===== config.mk =====
export PLATFORM = ihp-sg13g2
export DESIGN_NAME = uart_rx
export DESIGN_NICKNAME = d
export VERILOG_FILES = /design/src/rtl/uart_rx.sv
export SDC_FILE = /design/constraint.sdc
export NUM_CORES = 1
export LEC_CHECK = 0
export ABC_AREA = 1
export ABC_CLOCK_PERIOD_IN_PS = 1740
export BUFFER_PORTS_ARGS = -buffer_cell sg13g2_buf_2
export CAP_MARGIN = 20
export CORE_ASPECT_RATIO = 0.75
export CORE_MARGIN = 20
export CORE_UTILIZATION = 62
export CTS_CLUSTER_SIZE = 4
export DETAILED_ROUTE_END_ITERATION = 8
export PLACE_DENSITY = 0.95
export RECOVER_POWER = 100
export SLEW_MARGIN = 40
export SYNTH_ARGS = -nofsm -noshare
export SYNTH_HDL_FRONTEND = slang
export SYNTH_SLANG_ARGS = --single-unit

===== constraint.sdc =====
create_clock -name clk -period 1.74 [get_ports clk]
set_input_delay 0.174 -clock clk [delete_from_list [all_inputs] [get_ports clk]]
set_output_delay 0.174 -clock clk [all_outputs]
set_load 0.05 [all_outputs]

===== src/rtl/uart_rx.sv =====
// UART receiver: 2-flop synchronised line, mid-bit sampling on an oversample tick,
// valid/ready output register with per-frame parity/framing flags and sticky overrun.
module uart_rx #(
  parameter int unsigned DATA_BITS  = 8,
  parameter int unsigned OVERSAMPLE = 16
) (
  input  logic                 clk,
  input  logic                 rst,
  input  logic                 sample_tick,
  input  logic                 rx,
  input  logic                 parity_en,
  input  logic                 parity_odd,
  output logic [DATA_BITS-1:0] rx_data,
  output logic                 rx_valid,
  input  logic                 rx_ready,
  output logic                 parity_err,
  output logic                 frame_err,
  output logic                 overrun
);

  localparam int unsigned SW = $clog2(OVERSAMPLE);
  localparam int unsigned BW = $clog2(DATA_BITS);
  localparam logic [SW-1:0] HalfCnt = SW'(OVERSAMPLE / 2 - 1);
  localparam logic [SW-1:0] FullCnt = SW'(OVERSAMPLE - 1);
  localparam logic [BW-1:0] LastBit = BW'(DATA_BITS - 1);

  typedef enum logic [2:0] {
    StIdle,
    StStart,
    StData,
    StParity,
    StStop,
    StWaitHigh
  } state_e;

  state_e               state;
  logic                 rx_meta;
  logic                 rx_s;
  logic [SW-1:0]        s_cnt;
  logic [BW-1:0]        b_cnt;
  logic [DATA_BITS-1:0] shreg;
  logic                 par_en;
  logic                 par_odd;
  logic                 p_err;
  logic                 mid_bit;

  assign mid_bit = sample_tick && (s_cnt == FullCnt);

  // Line idles high, so the synchroniser resets to 1 to avoid a spurious start.
  always_ff @(posedge clk or posedge rst) begin
    if (rst) begin
      rx_meta <= 1'b1;
      rx_s    <= 1'b1;
    end else begin
      rx_meta <= rx;
      rx_s    <= rx_meta;
    end
  end

  always_ff @(posedge clk or posedge rst) begin
    if (rst) begin
      state      <= StIdle;
      s_cnt      <= '0;
      b_cnt      <= '0;
      shreg      <= '0;
      par_en     <= 1'b0;
      par_odd    <= 1'b0;
      p_err      <= 1'b0;
      rx_data    <= '0;
      rx_valid   <= 1'b0;
      parity_err <= 1'b0;
      frame_err  <= 1'b0;
      overrun    <= 1'b0;
    end else begin
      if (rx_valid && rx_ready) begin
        rx_valid <= 1'b0;
        overrun  <= 1'b0;
      end

      unique case (state)
        StIdle: begin
          if (!rx_s) begin
            state   <= StStart;
            s_cnt   <= '0;
            par_en  <= parity_en;
            par_odd <= parity_odd;
          end
        end

        StStart: begin
          if (sample_tick) begin
            if (s_cnt == HalfCnt) begin
              if (!rx_s) begin
                state <= StData;
                s_cnt <= '0;
                b_cnt <= '0;
                p_err <= 1'b0;
              end else begin
                state <= StIdle;
              end
            end else begin
              s_cnt <= s_cnt + SW'(1);
            end
          end
        end

        // s_cnt is a power-of-2 counter, so it wraps to 0 on the sampling tick.
        StData: begin
          if (sample_tick) begin
            s_cnt <= s_cnt + SW'(1);
          end
          if (mid_bit) begin
            shreg <= {rx_s, shreg[DATA_BITS-1:1]};
            if (b_cnt == LastBit) begin
              state <= par_en ? StParity : StStop;
            end else begin
              b_cnt <= b_cnt + BW'(1);
            end
          end
        end

        StParity: begin
          if (sample_tick) begin
            s_cnt <= s_cnt + SW'(1);
          end
          if (mid_bit) begin
            p_err <= ((^shreg) ^ rx_s) != par_odd;
            state <= StStop;
          end
        end

        StStop: begin
          if (sample_tick) begin
            s_cnt <= s_cnt + SW'(1);
          end
          if (mid_bit) begin
            // A consumer taking the old word this same cycle frees the register.
            if (!rx_valid || rx_ready) begin
              rx_data    <= shreg;
              parity_err <= p_err;
              frame_err  <= !rx_s;
              rx_valid   <= 1'b1;
            end else begin
              overrun <= 1'b1;
            end
            state <= rx_s ? StIdle : StWaitHigh;
          end
        end

        StWaitHigh: begin
          if (rx_s) begin
            state <= StIdle;
          end
        end

        default: state <= StIdle;
      endcase
    end
  end

endmodule


[After elaboration in Yosys (flattened, before gate mapping)]
Cells that the tools add are included.
W data, S select, Z words.
Storage, ports and cells
  flip-flop bits (word level): 35
  latch bits: 0
  RAM bits: 0
  ROM bits: 0
  bits of input ports: 7
  output and inout bits: 12
  word-level logic and storage cells: 92
  memories: 0
Cells by class
  add/subtract/negate cells: 2
  multiply operators: 0
  div/mod/pow operators: 0
  $lt $le $gt $ge: 0
  eq/ne operators: 20
  shift-type cells: 0
  muxes and demuxes: 36
  bitwise logic cells: 2
  reductions and logical operators: 18
Operator list (count)
  $mux W3: 15
  $ne A2 B2 Y1 const B: 10
  $pmux W3 S6: 1
  $mux W4: 4
  $mux W1: 12
  $pmux W4 S3: 1
  $eq A3 B3 Y1 const B: 3
  $reduce_and A8 Y1: 1
  $reduce_xor A8 Y1: 1
  $eq A3 B2 Y1 const B: 2
  $pmux W3 S2: 1
  $reduce_and A3 Y1: 2
  $reduce_and A6 Y1: 1
  $reduce_and A5 Y1: 1
  $add A4 B1 Y4 const B: 1
  $eq A4 B3 Y1 const B: 1
  $eq A4 B4 Y1 const B: 1
  $reduce_and A2 Y1: 2
  $reduce_bool A2 Y1: 2
  $add A3 B1 Y3 const B: 1
  $eq A3 B1 Y1 const B: 1
  $logic_not A3 Y1: 1
  $reduce_bool A3 Y1: 1
  $reduce_or A3 Y1: 1
  9 further kinds: 11

[Longest topological paths before layout]
Gate-level depths: netlist of run 1.
  depth after elaboration: 5
  depth in mapped cells: 10
  gate-level depth less buffers: 10

[Worst setup path before layout of run 1]
Ideal clock, no wire load.
  kind: reg-to-reg
  start: register s_cnt[0]
  end: register rx_data[3]
  library setup time: 122 ps
  arrival: 927 ps
  data required time: 1618 ps
  slack: 691 ps
  stages on the path, launching flop included: 10
  buffers on the path: 2
  period minus slack after synthesis: 1049 ps
  cells stage by stage: dfrbpq_1 -> nand3_1 -> nor2_2 -> nand2_2 -> inv_4 -> nand3_1 -> buf_4 -> buf_8 -> nand2_1 -> o21ai_1
On the way
  cells in the longest elaborated chain, start to end: 3
RTL lines
  start: declaration: RTL line 39  | logic [SW-1:0] s_cnt;
  start signal: assignment: RTL line 102  | s_cnt <= s_cnt + SW'(1);
  start signal: assignment: RTL line 110  | s_cnt <= s_cnt + SW'(1);
  start signal: assignment: RTL line 124  | s_cnt <= s_cnt + SW'(1);
  $eq A4 B4 Y1: RTL line 47  | assign mid_bit = sample_tick && (s_cnt == FullCnt);
  $logic_and A1 B1 Y1: RTL line 47
  $reduce_and A3 Y1 (no source line)
  end signal: assignment: RTL line 139  | rx_data <= shreg;
  end: declaration: RTL line 13  | output logic [DATA_BITS-1:0] rx_data,
No other way between the ends.
A chain may end at the register's enable or synchronous reset.

[Worst setup path in the final report of run 1]
  start: register s_cnt[0]
  end: register rx_data[1]
The elaborated chain is that of the path after synthesis.

==> results of run 1 <==
-- synthesized netlist by cell type, types with 3 or more instances --
cell type  number  area [um^2]
a21oi_1         9         81.6
a22oi_1         4         43.4
dfrbpq_1       35         1710
inv_1          27          147
nand2_1        61          443
nand2b_1        6         54.4
nand3_1        13          118
nor2_1         11         79.8
o21ai_1        28          254
xor2_1          3         43.5
-- worst paths after layout --
path                       slack [ns]          to     start
min in group asynchronous        0.21    shreg[3]       rst
max in group asynchronous        1.01  rx_data[4]       rst
setup reg to reg                 0.28  rx_data[1]  s_cnt[0]
hold / removal                   0.06     rx_meta        rx
hold reg to reg                  0.19        rx_s   rx_meta
setup / recovery                 0.28  rx_data[1]  s_cnt[0]
-- registers in the layout (all words and copies together), names as in the netlist --
signal      flops
b_cnt           3
frame_err       1
overrun         1
p_err           1
par_en          1
par_odd         1
parity_err      1
rx_data         8
rx_meta         1
rx_s            1
rx_valid        1
s_cnt           4
shreg           8
state           3
-- metrics by stage --
stage          utilization [%]  total power (uW)  std cells
2_1_floorplan                -              1590        216
4_1_cts                   75.7              2080        255
3_5_place_dp              72.3              1690        241
6_report                  75.0              2070        255
5_1_grt                   75.0              2180        255
3_3_place_gp              72.3              1670        241
-- layout make-up --
cell class	count	area share, %
multi-input combinational	148	36.0
timing repair buffer	29	6.27
clock inverter	5	0.771
sequential	35	48.6
inverter	29	4.68
clock buffer	9	3.70
-- routing by layer --
| layer | GRT usage, % | share of wire [%] | up-vias |
|---|---|---|---|
| Metal1 | - | - | 801 |
| Metal2 | 14.3 | 46 | 678 |
| Metal3 | 10.9 | 48 | 51 |
| Metal4 | 0.372 | 5.2 | 0 |
| Metal5 | 0 | 0 | - |
-- placed cells by master, fill, tap and decap left out --
cell type	count
mux2_1	2
nand4_1	2
a21o_1	2
nand3_1	13
buf_1	23
xor2_1	3
xnor2_1	2
a22oi_1	4
inv_2	1
a21oi_1	9
nor2_2	1
nand2_1	63
nor2_1	12
o21ai_1	28
dfrbpq_1	35
inv_1	32
nor3_1	1
buf_2	6
inv_4	1
nand2b_1	6
buf_4	9
-- cells by family after synthesis --
logic type / Yosys count
and+or+nand+nor: 98
AOI/OAI and AO/OA: 43
DFF: 35
buffers and inverters: 33
xor gates and xnor gates: 5
muxes: 2
-- power groups by stage --
stage | registers, uW | logic, uW | clock network (uW)
final | 1270 | 416 | 385
after detailed placement | 1280 | 405 | 0
after global placement | 1280 | 397 | 0
after floorplan | 1270 | 321 | 0
after CTS | 1270 | 412 | 394
after global routing | 1280 | 479 | 420
-- critical path, cell delays in order, from the launching register on --
cell      delay, ns
dfrbpq_1       0.25
nand3_1        0.19
nor2_1         0.12
nand2_1        0.20
inv_4          0.06
nand3_1        0.20
buf_1          0.20
o21ai_1        0.11
==> summary.md, run 1 <==
| Metric | Value |
|---|---|
| Slew headroom | 89.4% |
| First-pass GRT wire length | 8960 um |
| Xor-xnor portion of the synthesized cell area | 2.25% |
| DR pass1 iterations | 4 |
| Area share of and/or/nand/nor cells after synthesis | 23.9% |
| Max-fanout violation count | 0 |
| Routability cong. | 0.515 |
| Largest net degree at the start of global routing | 9 |
| TritonCTS clock tree | built |
| Synthesized cell area | 3220 um^2 |
| Ratio of cells with drive above 1 in the final layout | 7.06% |
| WP data required | 1.83 ns |
| Synth Warn # | 1 |
| Crit share post-route | 83.6% |
| Fillers | 221 |
| Slew Viols, Final | 0 |
| Final HPWL DP | 4000 um |
| Final hold vios | 0 |
| DIE HEIGHT | 102 um |
| Net Sw Power | 518 uW |
| Worst Reg2Reg Path Length in Cells | 7 |
| Vias/cell | 6.00 |
| N_taps | 0 |
| Clock skew | 0.00461 ns |
| Sequential Area | 1710 um^2 |
| I/O Buffers | 18 |
| Distinct cell type count after synthesis | 22 |
| Die Area | 12,600 um^2 |
| Mean Syn Cell Area | 14.9 um^2 |
| Cell area after layout | 3530 um^2 |
| Post-synthesis register bit count | 35 |
| CP startpoint kind | flip-flop |
| Final Setup Violations | 0 |
| HP Class | input pin to flip-flop |
| Gr ovfl total | 0 |
| Num CTS Buffers | 9 |
| Die span in x | 123 um |
| Placed inst area | 3410 um^2 |
| Dpl ws | 0.408 ns |
| CP max FO | 8 |
| Setup WS post-layout | 0.285 ns |
| I/O pin count | 19 |
| Number of DRC markers in iteration 0 | 82 |
| WHS | 0.0572 ns |
| Worst Hold Depth | 2 |
| CTS Root Cell | buf_4 |
| Internal | 1550 uW |
| Post-cts sizing count | 0 |
| Worst-Skew Late Latency | 0.22 ns |
| CP Capture Type | flip-flop |
| WL final | 5280 um |
| Via count | 1,530 |
| VDD IR-drop max | 0.00977 V |
| Clk slew on worst S/H paths | 0.04 ns |
| Sequential power share | 61.3% |
| H-tree Lvls | 3 |
| Largest family of logic cells by synthesized area | simple AND/OR/NAND/NOR gates |
| Post-Syn Nets | 223 |
| Cells after Synth | 216 |
| Clock power frac | 18.6% |
| Post-DRT Antenna Nets | 0 |
| Highest clock rate | 687 MHz |
| Total GRT Usage | 6.28% |
| Gate power share | 20.1% |
| Initial antenna violation count | 0 |
| Post-synthesis compound-gate area fraction | 12.6% |
| Setup TNS | 0 ns |
| Metal3 WL | 2560 um |
| Vias in the first global route | 1,597 |
| Metal4 Wirelength | 275 um |
| WL Metal2 | 2450 um |
| Crit Path Class | flip-flop to flip-flop |
| Mux cell area share after synthesis | 1.13% |
| Area growth from synthesis to layout | 9.70% |
| Multi-input logic area | 1270 um^2 |
| Post-synth top flop | dfrbpq_1 |
| Max-cap violations | 0 |
| Power Dens Cells | 587 nW/um^2 |
| # hold bufs at CTS | 0 |
| Post-route minimum period | 1.46 ns |
| # DRC | 0 |
| # clock sinks | 35 |
| Initial core utilization | 68.4% |
| P_leak | 0.0898 uW |
| Final nets | 259 |
| Diode count | 0 |
| Critical Path AT | 1.54 ns |
| # rows | 15 |
| Clock Tree Buf Depth | 2 |
| WL per Instance | 20.7 um |
| RSZ-0062 raised after global routing | false |
| Status | finished, final reports clean |
| Post-synthesis sequential area ratio | 53.3% |
| Sw frac | 25.0% |
| Least-Margin Pin Slew | 0.267 ns |
| Core box area | 4710 um^2 |
| Post-CTS setup buffers | 0 |
Note: power is estimated with default switching activity, not from simulation.
==> run 2: changes to the inputs <==
--- a/config.mk
+++ b/config.mk
@@ -6,15 +6,15 @@
 export NUM_CORES = 1
 export LEC_CHECK = 0
 export ABC_AREA = 1
-export ABC_CLOCK_PERIOD_IN_PS = 1740
+export ABC_CLOCK_PERIOD_IN_PS = 1400
 export BUFFER_PORTS_ARGS = -buffer_cell sg13g2_buf_2
 export CAP_MARGIN = 20
 export CORE_ASPECT_RATIO = 0.75
 export CORE_MARGIN = 20
-export CORE_UTILIZATION = 62
+export CORE_UTILIZATION = 58
 export CTS_CLUSTER_SIZE = 4
 export DETAILED_ROUTE_END_ITERATION = 8
-export PLACE_DENSITY = 0.95
+export PLACE_DENSITY = 0.9
 export RECOVER_POWER = 100
 export SLEW_MARGIN = 40
 export SYNTH_ARGS = -nofsm -noshare
==> constraint.sdc (replaced) <==
create_clock -name clk -period 1.4 [get_ports clk]
set_input_delay 0.14 -clock clk [delete_from_list [all_inputs] [get_ports clk]]
set_output_delay 0.14 -clock clk [all_outputs]
set_load 0.05 [all_outputs]
==> run 2 against run 1 <==
Compared with the run above:
- design area is 2.5% higher
- utilization down 5.0 points
- power increased by 27%
- cell count rose by 3.5%
- first-iteration DRC count grew 40%
==> summary.md, run 2 (synthesis gave the netlist of run 1 again) <==
| Metric | Value |
|---|---|
| CP startpoint kind | flip-flop |
| Clock skew | 0.00576 ns |
| Die span in x | 126 um |
| Vias/cell | 5.83 |
| Setup WS post-layout | 0.139 ns |
| Slew headroom | 90.6% |
| Least-Margin Pin Slew | 0.236 ns |
| Status | finished, final reports clean |
| First-pass GRT wire length | 9060 um |
| Highest clock rate | 793 MHz |
| WL final | 5550 um |
| Crit share post-route | 90.0% |
| H-tree Lvls | 3 |
| # DRC | 0 |
| Net Sw Power | 668 uW |
| N_taps | 0 |
| Clock Tree Buf Depth | 2 |
| Num CTS Buffers | 9 |
| I/O Buffers | 18 |
| Final HPWL DP | 4210 um |
| Max-fanout violation count | 0 |
| CP cell instances | nand3_1, nor2_2, nand2_2, inv_4, nand3_1, buf_1, buf_1, o21ai_1 |
| Placed insts | 245 |
| Largest net degree at the start of global routing | 9 |
| I/O pin count | 19 |
| P_leak | 0.113 uW |
| CP max FO | 7 |
| Number of DRC markers in iteration 0 | 115 |
| Final hold vios | 0 |
| Diode count | 0 |
| Sequential power share | 59.9% |
| Setup TNS | 0 ns |
| Final nets | 268 |
| Crit Path Class | flip-flop to flip-flop |
| Gate power share | 21.7% |
| Via count | 1,540 |
| Max-cap violations | 0 |
| Largest regs | rx_data (8), shreg (8), s_cnt (4) |
| Post-route minimum period | 1.26 ns |
| DR pass1 iterations | 4 |
| Total GRT Usage | 6.19% |
| Core box area | 5170 um^2 |
| Initial antenna violation count | 0 |
| CTS Root Cell | buf_4 |
| Buf/Inv on CP | 3 |
| Post-DRT Antenna Nets | 0 |
| Initial core utilization | 62.3% |
| Dpl ws | 0.0672 ns |
| Worst-Skew Late Latency | 0.22 ns |
| # rows | 16 |
| Final Setup Violations | 0 |
| Fin util | 70.0% |
| Fillers | 253 |
| DIE HEIGHT | 105 um |
| Ratio of cells with drive above 1 in the final layout | 8.33% |
| Fin cells | 264 |
| TritonCTS clock tree | built |
| HP Class | input pin to flip-flop |
| Slew Viols, Final | 0 |
| Crit path max-delay family | simple AND/OR/NAND/NOR gates |
| Power Dens Cells | 725 nW/um^2 |
| Clk slew on worst S/H paths | 0.04 ns |
| Gr ovfl total | 0 |
| WL per Instance | 21.0 um |
| CP max stage cell | dfrbpq_1 |
| Internal | 1960 uW |
| # clock sinks | 35 |
| Vias in the first global route | 1,521 |
| Commonest cells after routing, fill and taps aside | nand2_1, dfrbpq_1, inv_1 |
| Commonest non-fill, non-tap cell in the layout | nand2_1 |
| WP data required | 1.49 ns |
| CP Capture Type | flip-flop |
| VDD IR-drop max | 0.00655 V |
| WHS | 0.0325 ns |
| Critical Path Max Stage Delay | 0.21 ns |
| R2R Setup Slk | 0.14 ns |
| Routability cong. | 0.484 |
| Critical Path AT | 1.35 ns |
| Clock power frac | 18.3% |
| Die Area | 13,200 um^2 |
| Area growth from synthesis to layout | 12.4% |
| Sw frac | 25.5% |
-- run 2: layout make-up --
class | count | area [um^2] | share of cell area, %
Sequential cell | 35 | 1710 | 47.4
Multi-Input combinational cell | 148 | 1280 | 35.4
Timing Repair Buffer | 38 | 301 | 8.32
Inverter | 29 | 165 | 4.56
Clock buffer | 9 | 131 | 3.61
Clock inverter | 5 | 27.2 | 0.752
-- run 2: final timing paths --
check	from	end	depth (start not counted)
hold reg to reg	rx_meta	rx_s	0
min in group asynchronous	rst	shreg[2]	2
setup / recovery	s_cnt[1]	parity_err	8
hold / removal	rx	rx_meta	2
max in group asynchronous	rst	state[1]	3
setup reg to reg	s_cnt[1]	parity_err	8
-- run 2: worst reg2reg max path: cells and delay by family, from the launching register on --
kind,cells,stage delay [ns]
buffers and inverters,3,0.34
and+or+nand+nor,4,0.49
DFF,1,0.21
AOI/OAI and AO/OA,1,0.10
-- run 2: routing by layer --
layer	share of wire, %	GRT usage, %	wire, um
Metal3	46	10.0	2530
Metal4	5.2	0	291
Metal5	0	0	0
Metal2	49	15.4	2730
-- run 2: what timing repair did --
item | CTS | global route
endpoints found under the setup margin | 0 | 9
resized for setup | 0 | 1
hold buffers | 0 | 0
setup buffers | 0 | 5
-- run 2: power by group through the flow --
stage               Combinational (uW)  Sequential (uW)  Clock [uW]
detailed placement                 533             1590           0
global placement                   518             1580           0
finish                             571             1570         481
CTS                                544             1570         496
floorplan                          398             1580           0
global route                       651             1580         537
-- run 2: per-stage QoR --
step	total power, uW	area, um^2
3_3_place_gp	2100	3450
3_5_place_dp	2120	3450
4_1_cts	2610	3610
2_1_floorplan	1980	3220
5_1_grt	2770	3620
6_report	2620	3620
==> run 3: changes to the inputs <==
--- a/config.mk
+++ b/config.mk
@@ -6,15 +6,15 @@
 export NUM_CORES = 1
 export LEC_CHECK = 0
 export ABC_AREA = 1
-export ABC_CLOCK_PERIOD_IN_PS = 1400
+export ABC_CLOCK_PERIOD_IN_PS = 1500
 export BUFFER_PORTS_ARGS = -buffer_cell sg13g2_buf_2
 export CAP_MARGIN = 20
 export CORE_ASPECT_RATIO = 0.75
 export CORE_MARGIN = 20
-export CORE_UTILIZATION = 58
+export CORE_UTILIZATION = 62
 export CTS_CLUSTER_SIZE = 4
 export DETAILED_ROUTE_END_ITERATION = 8
-export PLACE_DENSITY = 0.9
+export PLACE_DENSITY = 0.95
 export RECOVER_POWER = 100
 export SLEW_MARGIN = 40
 export SYNTH_ARGS = -nofsm -noshare
==> constraint.sdc (replaced) <==
create_clock -name clk -period 1.5 [get_ports clk]
set_input_delay 0.15 -clock clk [delete_from_list [all_inputs] [get_ports clk]]
set_output_delay 0.15 -clock clk [all_outputs]
set_load 0.05 [all_outputs]
==> run 3 against run 2 <==
Compared with the run above:
- sequential cell count unchanged
- utilization increased by 5.5 points
- global-route usage increased by 0.34 points
- first-iteration DRC count decreased by 43%
- non-clock buffer count decreased by 7
- sequential share of layout area increased by 0.82 points
- sequential power decreased by 6%
- via count increased by 2.3%
- critical path depth unchanged
- setup slack improved by 0.040 ns
- largest cell class unchanged
- largest power group unchanged
==> summary.md, run 3 (synthesis gave the netlist of run 1 again) <==
| Metric | Value |
|---|---|
| P_leak | 0.0915 uW |
| Final Setup Violations | 0 |
| WL Metal2 | 2740 um |
| HP Class | input pin to flip-flop |
| WP data required | 1.59 ns |
| Post-route minimum period | 1.32 ns |
| Vias in the first global route | 1,512 |
| Post-cts sizing count | 0 |
| Worst Reg2Reg Path Length in Cells | 8 |
| Die Area | 12,600 um^2 |
| # hold bufs at CTS | 0 |
| Initial core utilization | 68.4% |
| Dpl ws | 0.155 ns |
| Final hold vios | 0 |
| Crit share post-route | 88.1% |
| Max-fanout violation count | 0 |
| Sequential Area | 1710 um^2 |
| Fillers | 201 |
| I/O pin count | 19 |
| Metal4 Wirelength | 260 um |
| Multi-input logic area | 1280 um^2 |
| Ratio of cells with drive above 1 in the final layout | 7.78% |
| RSZ-0062 raised after global routing | false |
| DR pass1 iterations | 4 |
| WL per Instance | 22.0 um |
| Gr ovfl total | 0 |
| R2R Setup Slk | 0.18 ns |
| Highest clock rate | 757 MHz |
| Commonest non-fill, non-tap cell in the layout | nand2_1 |
| Routability cong. | 0.514 |
| RR Startpoint | s_cnt[0] |
| # DRC | 0 |
| Initial antenna violation count | 0 |
| Least-Margin Pin Slew | 0.237 ns |
| Setup WS post-layout | 0.179 ns |
| TritonCTS clock tree | built |
| Post-CTS setup buffers | 0 |
| Hold endpoint | rx_meta |
| WL final | 5660 um |
| Clock Tree Buf Depth | 2 |
| Core box area | 4710 um^2 |
| # clock sinks | 35 |
| VDD IR-drop max | 0.00698 V |
| Metal3 WL | 2630 um |
| Via count | 1,575 |
| Die span in x | 123 um |
| Clk slew on worst S/H paths | 0.04 ns |
| Clock skew | 0.00642 ns |
| Final HPWL DP | 4230 um |
| CP Capture Type | flip-flop |
| Num CTS Buffers | 9 |
| Area growth from synthesis to layout | 10.5% |
| Max-cap violations | 0 |
| Largest net degree at the start of global routing | 9 |
| CP startpoint kind | flip-flop |
| CP max FO | 8 |
| Slew Viols, Final | 0 |
| Status | finished, final reports clean |
| CTS Root Cell | buf_4 |
| Largest regs | rx_data (8), shreg (8), s_cnt (4) |
| Crit Path Class | flip-flop to flip-flop |
| Setup TNS | 0 ns |
| Critical Path AT | 1.41 ns |
| Commonest cells after routing, fill and taps aside | nand2_1, dfrbpq_1, inv_1 |
| I/O Buffers | 18 |
| Final nets | 261 |
| Diode count | 0 |
| DIE HEIGHT | 102 um |
| Slew headroom | 90.6% |
| Reg-to-Reg End | rx_data[7] |
| Number of DRC markers in iteration 0 | 66 |
| # rows | 15 |
| Power Dens Cells | 685 nW/um^2 |
| H-tree Lvls | 3 |
| Total GRT Usage | 6.53% |
| First-pass GRT wire length | 9090 um |
| Hold path startpoint | rx |
| Worst Hold Depth | 2 |
| N_taps | 0 |
| Post-DRT Antenna Nets | 0 |
| Vias/cell | 6.13 |
| Worst-Skew Late Latency | 0.23 ns |
-- run 3: cell count changes in the layout (fill, tap and decap cells not counted) --
cell and change:
nor2_1 +1, nor2_2 -1, buf_1 -6, buf_4 -1
-- run 3: per-stage QoR --
stage | total power (uW) | hold slack [ns] | cell area (um^2) | instances | utilization [%]
floorplan | 1840 | 0.184 | 3220 | 216 | -
global route | 2560 | 0.0130 | 3560 | 257 | 75.5
global placement | 1950 | 0.184 | 3410 | 242 | 72.5
CTS | 2430 | 0.0217 | 3570 | 256 | 75.8
detailed placement | 1970 | 0.184 | 3410 | 242 | 72.5
finish | 2440 | 0.0328 | 3560 | 257 | 75.5
-- run 3: worst max path at each step --
| stage | from | end | slack [ns] | cells past startpoint |
|---|---|---|---|---|
| detailed placement | s_cnt[0] | rx_data[7] | 0.16 | 7 |
| global placement | s_cnt[0] | rx_data[3] | 0.24 | 7 |
| finish | s_cnt[0] | rx_data[7] | 0.18 | 8 |
| global route | s_cnt[0] | shreg[3] | 0.04 | 7 |
| floorplan | s_cnt[0] | rx_data[3] | 0.45 | 9 |
| CTS | s_cnt[0] | rx_data[7] | 0.14 | 7 |
-- run 3: critical path, stage by stage (launching register included) --
cell,delay [ns]
dfrbpq_1,0.25
nand3_1,0.19
nor2_1,0.14
nand2_2,0.13
inv_4,0.05
nand3_1,0.07
buf_4,0.10
buf_1,0.14
o21ai_1,0.12
-- run 3: layer usage --
| layer | vias up | track usage (%) | part of all wire, % |
|---|---|---|---|
| Metal1 | 801 | - | - |
| Metal2 | 710 | 15.5 | 48 |
| Metal3 | 60 | 11.0 | 46 |
| Metal4 | 4 | 0.186 | 4.6 |
| Metal5 | - | 0 | 0.60 |
-- run 3: power breakdown --
| group | internal [uW] | switching, uW |
|---|---|---|
| Combinational | 167 | 329 |
| Sequential | 1410 | 66.4 |
| Clock | 230 | 236 |
| Total | 1800 | 631 |
-- run 3: cell type report --
| type | instances | share of cell area [%] |
|---|---|---|
| clock buffer | 9 | 3.67 |
| multi-input combinational | 148 | 35.9 |
| clock inverter | 5 | 0.765 |
| inverter | 29 | 4.64 |
| timing repair buffer | 31 | 6.84 |
| sequential | 35 | 48.2 |
